`src/rtl/alu_multiword_seq.sv`:
```
// Multi-word ALU sequencer: drives a 32-bit combinational ALU one limb per cycle,
// LSB limb first, chaining carry between limbs and assembling a WORDS*32-bit result.
module alu_multiword_seq #(
    parameter int unsigned WORDS = 4
) (
    input  logic                  clk,
    input  logic                  rst,
    input  logic                  start,
    input  logic [2:0]            cmd,
    input  logic [32*WORDS-1:0]   a_in,
    input  logic [32*WORDS-1:0]   b_in,
    output logic                  busy,
    output logic                  done,
    output logic                  err,
    output logic [32*WORDS-1:0]   result,
    output logic                  carry_out,
    output logic                  overflow,
    output logic                  sign,
    output logic                  zero,
    output logic [31:0]           alu_A,
    output logic [31:0]           alu_B,
    output logic [5:0]            alu_opcode,
    output logic                  alu_CarryIn,
    input  logic [31:0]           alu_Result,
    input  logic                  alu_CarryFlag,
    input  logic                  alu_ZeroFlag,
    input  logic                  alu_OverflowFlag,
    input  logic                  alu_SignFlag
);

    localparam int unsigned W    = 32 * WORDS;
    localparam int unsigned IdxW = $clog2(WORDS);

    localparam logic [2:0] CmdAdd = 3'd0;
    localparam logic [2:0] CmdSub = 3'd1;
    localparam logic [2:0] CmdAnd = 3'd2;
    localparam logic [2:0] CmdOr  = 3'd3;
    localparam logic [2:0] CmdXor = 3'd4;

    typedef enum logic [0:0] {StIdle, StExec} state_e;

    state_e            state_q, state_d;
    logic [IdxW-1:0]   idx_q, idx_d;
    logic [W-1:0]      a_q, a_d, b_q, b_d;
    logic [2:0]        cmd_q, cmd_d;
    logic              carry_q, carry_d;
    logic              zacc_q, zacc_d;
    logic              inv_q, inv_d;
    logic              done_q, done_d;
    logic              err_q, err_d;
    logic [W-1:0]      result_q, result_d;
    logic              carry_out_q, carry_out_d;
    logic              overflow_q, overflow_d;
    logic              sign_q, sign_d;
    logic              zero_q, zero_d;
    logic              is_arith;
    logic              unused_sign;

    assign unused_sign = alu_SignFlag;
    assign is_arith    = (cmd_q == CmdAdd) || (cmd_q == CmdSub);

    always_ff @(posedge clk or posedge rst) begin
        if (rst) begin
            state_q     <= StIdle;
            idx_q       <= '0;
            a_q         <= '0;
            b_q         <= '0;
            cmd_q       <= CmdAdd;
            carry_q     <= 1'b0;
            zacc_q      <= 1'b0;
            inv_q       <= 1'b0;
            done_q      <= 1'b0;
            err_q       <= 1'b0;
            result_q    <= '0;
            carry_out_q <= 1'b0;
            overflow_q  <= 1'b0;
            sign_q      <= 1'b0;
            zero_q      <= 1'b0;
        end else begin
            state_q     <= state_d;
            idx_q       <= idx_d;
            a_q         <= a_d;
            b_q         <= b_d;
            cmd_q       <= cmd_d;
            carry_q     <= carry_d;
            zacc_q      <= zacc_d;
            inv_q       <= inv_d;
            done_q      <= done_d;
            err_q       <= err_d;
            result_q    <= result_d;
            carry_out_q <= carry_out_d;
            overflow_q  <= overflow_d;
            sign_q      <= sign_d;
            zero_q      <= zero_d;
        end
    end

    always_comb begin
        state_d     = state_q;
        idx_d       = idx_q;
        a_d         = a_q;
        b_d         = b_q;
        cmd_d       = cmd_q;
        carry_d     = carry_q;
        zacc_d      = zacc_q;
        inv_d       = 1'b0;
        // An invalid command reports one cycle after acceptance, matching a 1-limb latency
        done_d      = inv_q;
        err_d       = inv_q;
        result_d    = result_q;
        carry_out_d = carry_out_q;
        overflow_d  = overflow_q;
        sign_d      = sign_q;
        zero_d      = zero_q;
        alu_A       = 32'd0;
        alu_B       = 32'd0;
        alu_opcode  = 6'b000000;
        alu_CarryIn = 1'b0;

        unique case (state_q)
            StIdle: begin
                if (start) begin
                    if (cmd <= CmdXor) begin
                        state_d = StExec;
                        idx_d   = '0;
                        a_d     = a_in;
                        b_d     = b_in;
                        cmd_d   = cmd;
                        zacc_d  = 1'b1;
                    end else begin
                        inv_d = 1'b1;
                    end
                end
            end
            StExec: begin
                // Operand registers shift down so the current limb always sits in bits [31:0]
                alu_A = a_q[31:0];
                alu_B = (cmd_q == CmdSub) ? ~b_q[31:0] : b_q[31:0];
                unique case (cmd_q)
                    CmdAnd:  alu_opcode = 6'b000010;
                    CmdOr:   alu_opcode = 6'b000011;
                    CmdXor:  alu_opcode = 6'b000100;
                    default: alu_opcode = 6'b000000;
                endcase
                alu_CarryIn = is_arith && ((idx_q == '0) ? (cmd_q == CmdSub) : carry_q);
                a_d     = a_q >> 32;
                b_d     = b_q >> 32;
                carry_d = alu_CarryFlag;
                zacc_d  = zacc_q & alu_ZeroFlag;
                for (int i = 0; i < int'(WORDS); i++) begin
                    if (idx_q == IdxW'(i)) begin
                        result_d[32*i +: 32] = alu_Result;
                    end
                end
                if (idx_q == IdxW'(WORDS - 1)) begin
                    state_d     = StIdle;
                    idx_d       = '0;
                    done_d      = 1'b1;
                    zero_d      = zacc_q & alu_ZeroFlag;
                    sign_d      = alu_Result[31];
                    carry_out_d = is_arith & alu_CarryFlag;
                    overflow_d  = is_arith & alu_OverflowFlag;
                end else begin
                    idx_d = idx_q + IdxW'(1);
                end
            end
            default: state_d = StIdle;
        endcase
    end

    assign busy      = (state_q == StExec);
    assign done      = done_q;
    assign err       = err_q;
    assign result    = result_q;
    assign carry_out = carry_out_q;
    assign overflow  = overflow_q;
    assign sign      = sign_q;
    assign zero      = zero_q;

endmodule

```
`config.mk`:
```
export PLATFORM = asap7
export DESIGN_NAME = alu_multiword_seq
export DESIGN_NICKNAME = d
export VERILOG_FILES = /design/src/rtl/alu_multiword_seq.sv
export SDC_FILE = /design/constraint.sdc
export NUM_CORES = 1
export LEC_CHECK = 0
export BUFFER_PORTS_ARGS = -buffer_cell BUFx2_ASAP7_75t_R
export CAP_MARGIN = 10
export CORE_AREA = 1 1 25.1 25.3
export CORNER = TC
export DETAILED_ROUTE_END_ITERATION = 12
export DIE_AREA = 0 0 26.1 26.3
export HOLD_SLACK_MARGIN = 3.0
export PLACE_DENSITY = 0.71
export SYNTH_ARGS = -nofsm -noshare
export SYNTH_HDL_FRONTEND = slang
export SYNTH_SLANG_ARGS = --single-unit
```
`constraint.sdc`:
```
# times in ps, capacitances in fF
create_clock -name clk -period 2760 [get_ports clk]
set_input_delay 828 -clock clk [delete_from_list [all_inputs] [get_ports clk]]
set_output_delay 828 -clock clk [all_outputs]
set_load 0.5 [all_outputs]
```
==> results of run 1 <==
cells by family after synthesis:
group                     synth area share, %
other                                 0.03324
buffers and inverters                   11.49
and+or+nand+nor                         6.349
xor gates and xnor gates              0.06095
DFF                                     57.33
AOI/OAI and AO/OA                       24.74
stage by stage:
stage	power, uW	setup slack (ps)	utilization (%)	area, um^2	hold slack (ps)
floorplan	534.9	824.1	-	280.6	53.32
global placement	609.9	1560	54.17	312.8	57.82
detailed placement	614.4	1555	54.17	312.8	58.70
CTS	739.6	1456	55.77	322.0	54.23
global route	765.1	1387	55.84	322.5	56.41
finish	739.9	1400	55.84	322.5	53.07
how the worst max path moves through the flow:
stage / startpoint / to / slack [ps] / cells after the start
after global placement: start / a_q[25] / 1560 / 5
after detailed placement: start / a_q[25] / 1555 / 5
after global routing: busy / alu_opcode[2] / 1387 / 4
after floorplan: rst / a_q[0] / 824 / 1
final: busy / alu_opcode[2] / 1400 / 4
after CTS: busy / alu_opcode[2] / 1456 / 4
metal layers:
layer / part of all wire (%) / GRT usage [%] / wire length, um / vias up
M1: - / - / - / 6953
M2: 31 / 27.07 / 2182 / 10985
M3: 45 / 21.37 / 3092 / 1849
M4: 17 / 5.114 / 1151 / 326
M5: 7.4 / 5.025 / 511 / 0
M6: 0 / 0 / 0 / 0
M7: 0 / 0 / 0 / -
area by class of cell:
cell class | count | area share [%]
clock buffer | 32 | 2.600
clock inverter | 9 | 0.2623
inverter | 431 | 5.883
multi-input combinational | 684 | 25.42
sequential | 398 | 46.79
tap | 178 | 1.610
tie | 401 | 5.439
timing repair buffer | 518 | 12.00
flip-flops by register name (all words and copies together), names as in the netlist:
| signal | cells |
|---|---|
| a_q | 128 |
| zacc_q | 1 |
| result | 128 |
| cmd_q | 3 |
| b_q | 128 |
| carry_out | 1 |
| zero | 1 |
| err_d | 1 |
| busy | 1 |
| done | 1 |
| err | 1 |
| overflow | 1 |
| carry_q | 1 |
| idx_q | 2 |
cells in the final DEF, fill, tap and decap left out, types with 6 or more instances in the layout:
cell type      n
OA21x2       100
OR3x1         36
BUFx2        502
TIEHIx1      398
AO21x1        99
NOR2x1        35
AND4x1        33
AO32x1        64
BUFx3         13
BUFx10         6
AND3x1        34
AO222x2      188
NAND2x1       38
DFFASRHQNx1  398
AOI21x1       40
BUFx16f       20
INVx1        429
critical path: stages (launching register included):
cell and delay [ps]:
DFFASRHQNx1 80, INVx6 52, BUFx6f 92, AND4x1 60, BUFx2 22
cell usage after synthesis (3+ instances only):
master,number
BUFx2,131
NAND2x1,38
INVx1,430
AO21x1,99
OA21x2,100
AO222x2,188
OR3x1,36
AND3x1,34
AND4x1,33
OA222x2,4
AOI21x1,40
DFFASRHQNx1,398
NOR2x1,35
AO32x1,64
AND2x2,3
BUFx3,19
report_power, final:
part | internal, uW | switching [uW]
Clock | 65.2 | 61.6
Sequential | 246 | 32.0
Combinational | 164 | 171
Total | 475 | 264
==> run summary, run 1 <==
largest cells by area after synthesis - DFFASRHQNx1, AO222x2, INVx1
Post-Syn Area - 263.2 um^2
cell taking the most area after synthesis - DFFASRHQNx1
Async SR Flop Fraction - 100.0%
num rows - 89
R2R Setup Slk - 2144 ps
CTS tree - built
arrival time worst endpoint - 532 ps
clock slew at reported path FFs - 17 ps
Final Slew Violations - 0
CTS max path bufs - 3
max cap viols - 0
clk sink count - 398
Crit Path Category - flip-flop to output pin
final wirelength - 6.938 mm
syn avg cell area - 0.1580 um^2
FILL cells - 2,895
cts repair resizes - 0
layout cell share with drive strength beyond 1 - 34.90%
Vias/cell - 7.587
RSZ-0062 raised after global routing - no
Total Nets Final - 2,755
Tot GR Track Use - 11.73%
crit share post-route - 49.27%
Initial Util - 45.57%
R2R depth - 5
final setup fails - 0
Crit Path Max Fanout - 149
hold endpoint - err
register area - 150.9 um^2
setup TNS - 0 ps
Root Driver - BUFx8
Static Leak - 0.2053 uW
Detailed Place HPWL - 4.784 mm
Die X - 26.10 um
Ports - 504
WL per Instance - 2.617 um
sequential area share after synthesis - 57.33%
global-route wire length before repair - 10.37 mm
Die Footprint - 686.4 um^2
Fin Clk Skew - 9.911 ps
number of global-route vias before repair - 17,994
# port buffers - 499
RR Startpoint - busy
max frequency - 0.7354 GHz
vias after detailed routing - 20,113
Yosys reg bits - 398
DRC Markers - 0
outcome - finished, final reports clean
synth warn - 1
clock buffer count from CTS - 23
final instance count without filler cells - 2,651
VDD IR-drop max - 0.6687 mV
Die H - 26.30 um
multi-input logic area - 81.97 um^2
total grt overflow - 0
first drt pass iteration count - 4
core area - 577.4 um^2
Final Hold Viols - 0
Synth cell types - 29
CTS Hold Bufs - 0
Hold Crit Depth - 1
DRT iter0 DRCs - 837
Worst Tran Pin Value - 286.9 ps
Post-DRT Antenna Nets - 0
Synth Flop Type - DFFASRHQNx1
Placer Congestion - 0.5894
largest net degree at the start of global routing - 150
Tmin final - 1360 ps
PwrDens - 2294 nW/um^2
Worst setup EP type - output pin
Critical Path RT - 1932 ps
Post-CTS Setup Repair Bufs - 0
H-tree depth - 1
Area growth syn-to-layout - 22.53%
worst relative slew slack - 10.36%
Reg-to-Reg End - b_q[77]
later-pin clock latency in the skew report - 95 ps
worst hold start - err_d
Hold/Removal Path Class - flip-flop to flip-flop
ant diodes - 0
Mapped Cells - 1,666
DP Cell Count - 2,609
Startpoint Class - flip-flop
top-area cell type share of the netlist area - 57.33%
(Power assumes the default switching activity.)
==> inputs of run 2 (changes only) <==
Settings changed: PLACE_DENSITY 0.71 to 0.73.
Clock period 2760 ps to 1160 ps, I/O delays scaled along.
==> run summary, run 2 (synthesis results as in run 1) <==
Post-DRT Antenna Nets - 0 (unchanged)
cts repair resizes - 0 (unchanged)
Ports - 504 (unchanged)
VDD IR-drop max - 1.981 mV (was 0.6687 mV)
Tmin final - 764.8 ps
Placer Congestion - 0.5968 (was 0.5894)
later-pin clock latency in the skew report - 98 ps (was 95 ps)
CP max stage cell - DFFASRHQNx1 (was BUFx6f)
DRC Markers - 0 (unchanged)
Die H - 26.30 um (unchanged)
global-route wire length before repair - 10.29 mm (was 10.37 mm)
vias after detailed routing - 20,193 (was 20,113)
final setup fails - 0 (unchanged)
final wirelength - 6.873 mm (was 6.938 mm)
total grt overflow - 0 (unchanged)
wl on M2 - 2.193 mm (was 2.182 mm)
Worst path max stage delay - 81 ps (was 92 ps)
Hold/Removal Path Class - flip-flop to flip-flop (unchanged)
Critical Path, Cell by Cell - INVx6 > BUFx24 > AND3x1 > BUFx2 (was INVx6 > BUFx6f > AND4x1 > BUFx2)
Tot GR Track Use - 11.64% (was 11.73%)
Detailed Place HPWL - 4.754 mm (was 4.784 mm)
RSZ-0062 raised after global routing - no (unchanged)
ant diodes - 0 (unchanged)
Static Leak - 0.2084 uW (was 0.2053 uW)
Die X - 26.10 um (unchanged)
arrival time worst endpoint - 417 ps (was 532 ps)
Critical Path RT - 812 ps (was 1932 ps)
Crit Path Category - flip-flop to output pin (unchanged)
largest net degree at the start of global routing - 202 (was 150)
Total Nets Final - 2,757 (was 2,755)
DP Cell Count - 2,609 (unchanged)
Final Hold Viols - 0 (unchanged)
Die Footprint - 686.4 um^2 (unchanged)
Worst setup EP type - output pin (unchanged)
H-tree depth - 1 (unchanged)
Worst Tran Pin Value - 330.4 ps (was 286.9 ps)
max frequency - 1.307 GHz
worst relative slew slack - -3.236% (was 10.36%)
setup TNS - 0 ps (unchanged)
Vias/cell - 7.609 (was 7.587)
# port buffers - 499 (unchanged)
core area - 577.4 um^2 (unchanged)
CTS tree - built (unchanged)
PwrDens - 5463 nW/um^2 (was 2294 nW/um^2)
Root Driver - BUFx8 (unchanged)
Final Slew Violations - 18 (was 0)
CTS Hold Bufs - 0 (unchanged)
most common cell after layout, fill and taps aside - BUFx2 (unchanged)
number of global-route vias before repair - 18,232 (was 17,994)
final instance count without filler cells - 2,654 (was 2,651)
Startpoint Class - flip-flop (unchanged)
DRT iter0 DRCs - 741 (was 837)
Initial Util - 45.57% (unchanged)
CTS max path bufs - 3 (unchanged)
max cap viols - 0 (unchanged)
Post-CTS Setup Repair Bufs - 0 (unchanged)
first drt pass iteration count - 4 (unchanged)
clock slew at reported path FFs - 19 ps (was 17 ps)
Fin Clk Skew - 9.555 ps (was 9.911 ps)
clk sink count - 398 (unchanged)
failing checks - slew limit
Crit Path Max Fanout - 80 (was 149)
clock buffer count from CTS - 23 (unchanged)
wire length on M3 - 3.112 mm (was 3.092 mm)
num rows - 89 (unchanged)
Area growth syn-to-layout - 23.13% (was 22.53%)
crit share post-route - 65.93%
DR WL M4 - 1.050 mm (was 1.151 mm)
FILL cells - 2,861 (was 2,895)
outcome - finished with violations (was finished, final reports clean)
WL per Instance - 2.590 um (was 2.617 um)
most frequent cells in the layout - BUFx2, INVx1, DFFASRHQNx1, TIEHIx1, AO222x2 (unchanged)
layout cell share with drive strength beyond 1 - 34.98% (was 34.90%)
## run 2: worst paths after layout
check | startpoint | slack [ps] | cells past startpoint | endpoint
setup / recovery | busy | 395 | 4 | alu_B[0]
hold / removal | err_d | 52 | 1 | done
setup reg to reg | busy | 506 | 6 | a_q[20]
hold reg to reg | err_d | 52 | 1 | done
max in group asynchronous | rst | 660 | 3 | cmd_q[1]
min in group asynchronous | rst | 277 | 2 | b_q[8]
## run 2: final cells by class
| cell class | count | area (um^2) | area share (%) |
|---|---|---|---|
| Tie cell | 401 | 17.54 | 5.413 |
| Multi-Input combinational cell | 684 | 81.97 | 25.30 |
| Sequential cell | 398 | 150.9 | 46.56 |
| Tap cell | 178 | 5.190 | 1.602 |
| Timing Repair Buffer | 520 | 39.67 | 12.24 |
| Inverter | 431 | 19.03 | 5.872 |
| Clock buffer | 30 | 8.281 | 2.556 |
| Clock inverter | 12 | 1.473 | 0.4545 |
## run 2: critical path, delay by kind of cell (launching register included)
kind | cells | cell delay (ps)
and+or+nand+nor | 1 | 49
DFF | 1 | 81
buffers and inverters | 3 | 126
## run 2: stage by stage
| step | cell area (um^2) | power [uW] | hold slack [ps] | util, % | setup slack, ps |
|---|---|---|---|---|---|
| 6_report | 324.0 | 1770 | 52.01 | 56.11 | 395.2 |
| 5_1_grt | 324.0 | 1831 | 54.99 | 56.11 | 390.1 |
| 4_1_cts | 322.7 | 1769 | 52.64 | 55.89 | 368.8 |
| 3_5_place_dp | 313.0 | 1464 | 58.27 | 54.20 | 443.9 |
| 3_3_place_gp | 313.0 | 1452 | 57.88 | 54.20 | 449.0 |
| 2_1_floorplan | 280.6 | 1269 | 53.32 | - | 265.7 |
## run 2: per-layer routing
layer / vias to the layer above / share of wire, % / track usage [%]
M7: - / 0 / 0
M6: 0 / 0.087 / 0
M5: 12 / 7.4 / 5.379
M4: 340 / 15 / 4.830
M3: 1779 / 45 / 21.38
M2: 11104 / 32 / 26.47
M1: 6958 / - / -
## run 2: report_power, final
| group | switching, uW | internal [uW] |
|---|---|---|
| registers | 75.6 | 586 |
| clock network | 151 | 157 |
| logic | 408 | 393 |
==> inputs of run 3 (changes only) <==
Settings changed: PLACE_DENSITY 0.73 to 0.71.
Clock period 1160 ps to 748 ps, I/O delays scaled along.
==> run summary, run 3 (synthesis results as in run 1) <==
most frequent cells in the layout - BUFx2, INVx1, DFFASRHQNx1, TIEHIx1, AO222x2 (unchanged)
H-tree depth - 1 (unchanged)
Hold Crit Depth - 1 (unchanged)
Area growth syn-to-layout - 22.85% (was 23.13%)
wire length on M3 - 3.049 mm (was 3.112 mm)
Initial Util - 45.57% (unchanged)
Tot GR Track Use - 11.56% (was 11.64%)
num rows - 89 (unchanged)
VDD IR-drop max - 4.193 mV (was 1.981 mV)
Total Nets Final - 2,759 (was 2,757)
wl on M2 - 2.189 mm (was 2.193 mm)
DRC Markers - 0 (unchanged)
CP max stage cell - BUFx3 (was DFFASRHQNx1)
Vias/cell - 7.631 (was 7.609)
ant diodes - 0 (unchanged)
most common cell after layout, fill and taps aside - BUFx2 (unchanged)
largest net degree at the start of global routing - 189 (was 202)
hold endpoint - err (was done)
Worst Tran Pin Value - 380.7 ps (was 330.4 ps)
final wirelength - 6.851 mm (was 6.873 mm)
Root Driver - BUFx8 (unchanged)
global-route wire length before repair - 10.24 mm (was 10.29 mm)
Final Slew Violations - 130 (was 18)
clock slew at reported path FFs - 17 ps (was 19 ps)
Final Hold Viols - 0 (unchanged)
max frequency - 1.424 GHz
Critical Path, Cell by Cell - INVx6 > BUFx3 > AOI21x1 > BUFx10 > BUFx24 > AO222x2 (was INVx6 > BUFx24 > AND3x1 > BUFx2)
Buf+Inv Stages, Crit Path - 4 (was 3)
R2R depth - 6 (unchanged)
Worst path max stage delay - 110 ps (was 81 ps)
# port buffers - 499 (unchanged)
Post-CTS Setup Repair Bufs - 0 (unchanged)
final setup fails - 0 (unchanged)
crit share post-route - 93.88%
worst relative slew slack - -18.98% (was -3.236%)
Crit Path Category - flip-flop to flip-flop (was flip-flop to output pin)
cts repair resizes - 0 (unchanged)
Ports - 504 (unchanged)
Crit Path Max Fanout - 132 (was 80)
CTS max path bufs - 3 (unchanged)
Placer Congestion - 0.5868 (was 0.5968)
core area - 577.4 um^2 (unchanged)
Fin Clk Skew - 10.87 ps (was 9.555 ps)
max cap viols - 0 (unchanged)
DRT iter0 DRCs - 854 (was 741)
clock buffer count from CTS - 23 (unchanged)
layout cell share with drive strength beyond 1 - 34.98% (unchanged)
vias after detailed routing - 20,254 (was 20,193)
Tmin final - 702.2 ps
RSZ-0062 raised after global routing - no (unchanged)
Post-DRT Antenna Nets - 0 (unchanged)
later-pin clock latency in the skew report - 96 ps (was 98 ps)
DR WL M4 - 1.093 mm (was 1.050 mm)
Hold/Removal Path Class - flip-flop to flip-flop (unchanged)
RR Startpoint - busy (unchanged)
failing checks - slew limit (unchanged)
Detailed Place HPWL - 4.732 mm (was 4.754 mm)
CTS Hold Bufs - 0 (unchanged)
Critical Path RT - 828 ps (was 812 ps)
PwrDens - 8430 nW/um^2 (was 5463 nW/um^2)
CTS tree - built (unchanged)
first drt pass iteration count - 4 (unchanged)
setup TNS - 0 ps (unchanged)
worst hold start - err_d (unchanged)
Startpoint Class - flip-flop (unchanged)
arrival time worst endpoint - 782 ps (was 417 ps)
number of global-route vias before repair - 18,163 (was 18,232)
clk sink count - 398 (unchanged)
WL per Instance - 2.581 um (was 2.590 um)
outcome - finished with violations (unchanged)
R2R Setup Slk - 46 ps (was 506 ps)
Reg-to-Reg End - b_q[3] (was a_q[20])
Power, Total - 2725 uW (was 1770 uW)
Worst setup EP type - flip-flop (was output pin)
largest delay contributor family on the critical path - buffers and inverters (unchanged)
Die Footprint - 686.4 um^2 (unchanged)
total grt overflow - 0 (unchanged)
hold_ws - 54.06 ps (was 52.01 ps)
Die H - 26.30 um (unchanged)
Core Util, Final - 55.99% (was 56.11%)
Die X - 26.10 um (unchanged)
Static Leak - 0.2070 uW (was 0.2084 uW)
[run 3: cell count changes in the layout (fill, tap and decap cells not counted), sizes merged]
| cell | delta |
|---|---|
| BUF | +4 |
| CKINVDC | -1 |
| INV | -3 |
[run 3: worst max path at each step]
stage                         from        end  cells after the start
after floorplan                rst     a_q[0]                      1
after global placement    cmd_q[1]  alu_B[20]                      4
after detailed placement  cmd_q[1]  alu_B[20]                      4
after CTS                 cmd_q[1]  alu_B[20]                      4
after global routing          busy    b_q[40]                      6
final                         busy     b_q[3]                      6
[run 3: worst register-to-register path, delay by kind of cell (launching register included)]
kind | cells | stage delay (ps)
compound gates | 2 | 181
buf+inv | 4 | 429
flops | 1 | 81
[run 3: routing by layer]
metal	vias to the layer above	share of wire (%)	global-route usage, %
M7	-	0	0
M6	0	0	0
M5	0	7.6	5.344
M4	329	16	4.632
M3	1813	45	20.96
M2	11152	32	26.82
M1	6960	-	-
[run 3: where the power goes]
group          switching (uW)  total (uW)  leakage, uW  internal, uW
Combinational             629        1240        0.128           607
Clock                     225         462       0.0137           237
Sequential                119        1030       0.0653           908
[run 3: stage by stage]
step | area, um^2 | setup slack (ps) | std cells
detailed placement | 313.4 | 234.3 | 2612
CTS | 322.4 | 134.2 | 2652
global route | 323.3 | 88.47 | 2654
floorplan | 280.6 | 164.1 | 2065
global placement | 313.4 | 237.4 | 2612
finish | 323.3 | 45.81 | 2654
[run 3: final cells by class]
class                      count  area (um^2)
timing repair buffer         522        39.61
clock inverter                 8       0.7144
fill                        2885        254.1
clock buffer                  32        8.325
tap                          178        5.190
multi-input combinational    684        81.97
inverter                     431        19.07
sequential                   398        150.9
tie                          401        17.54
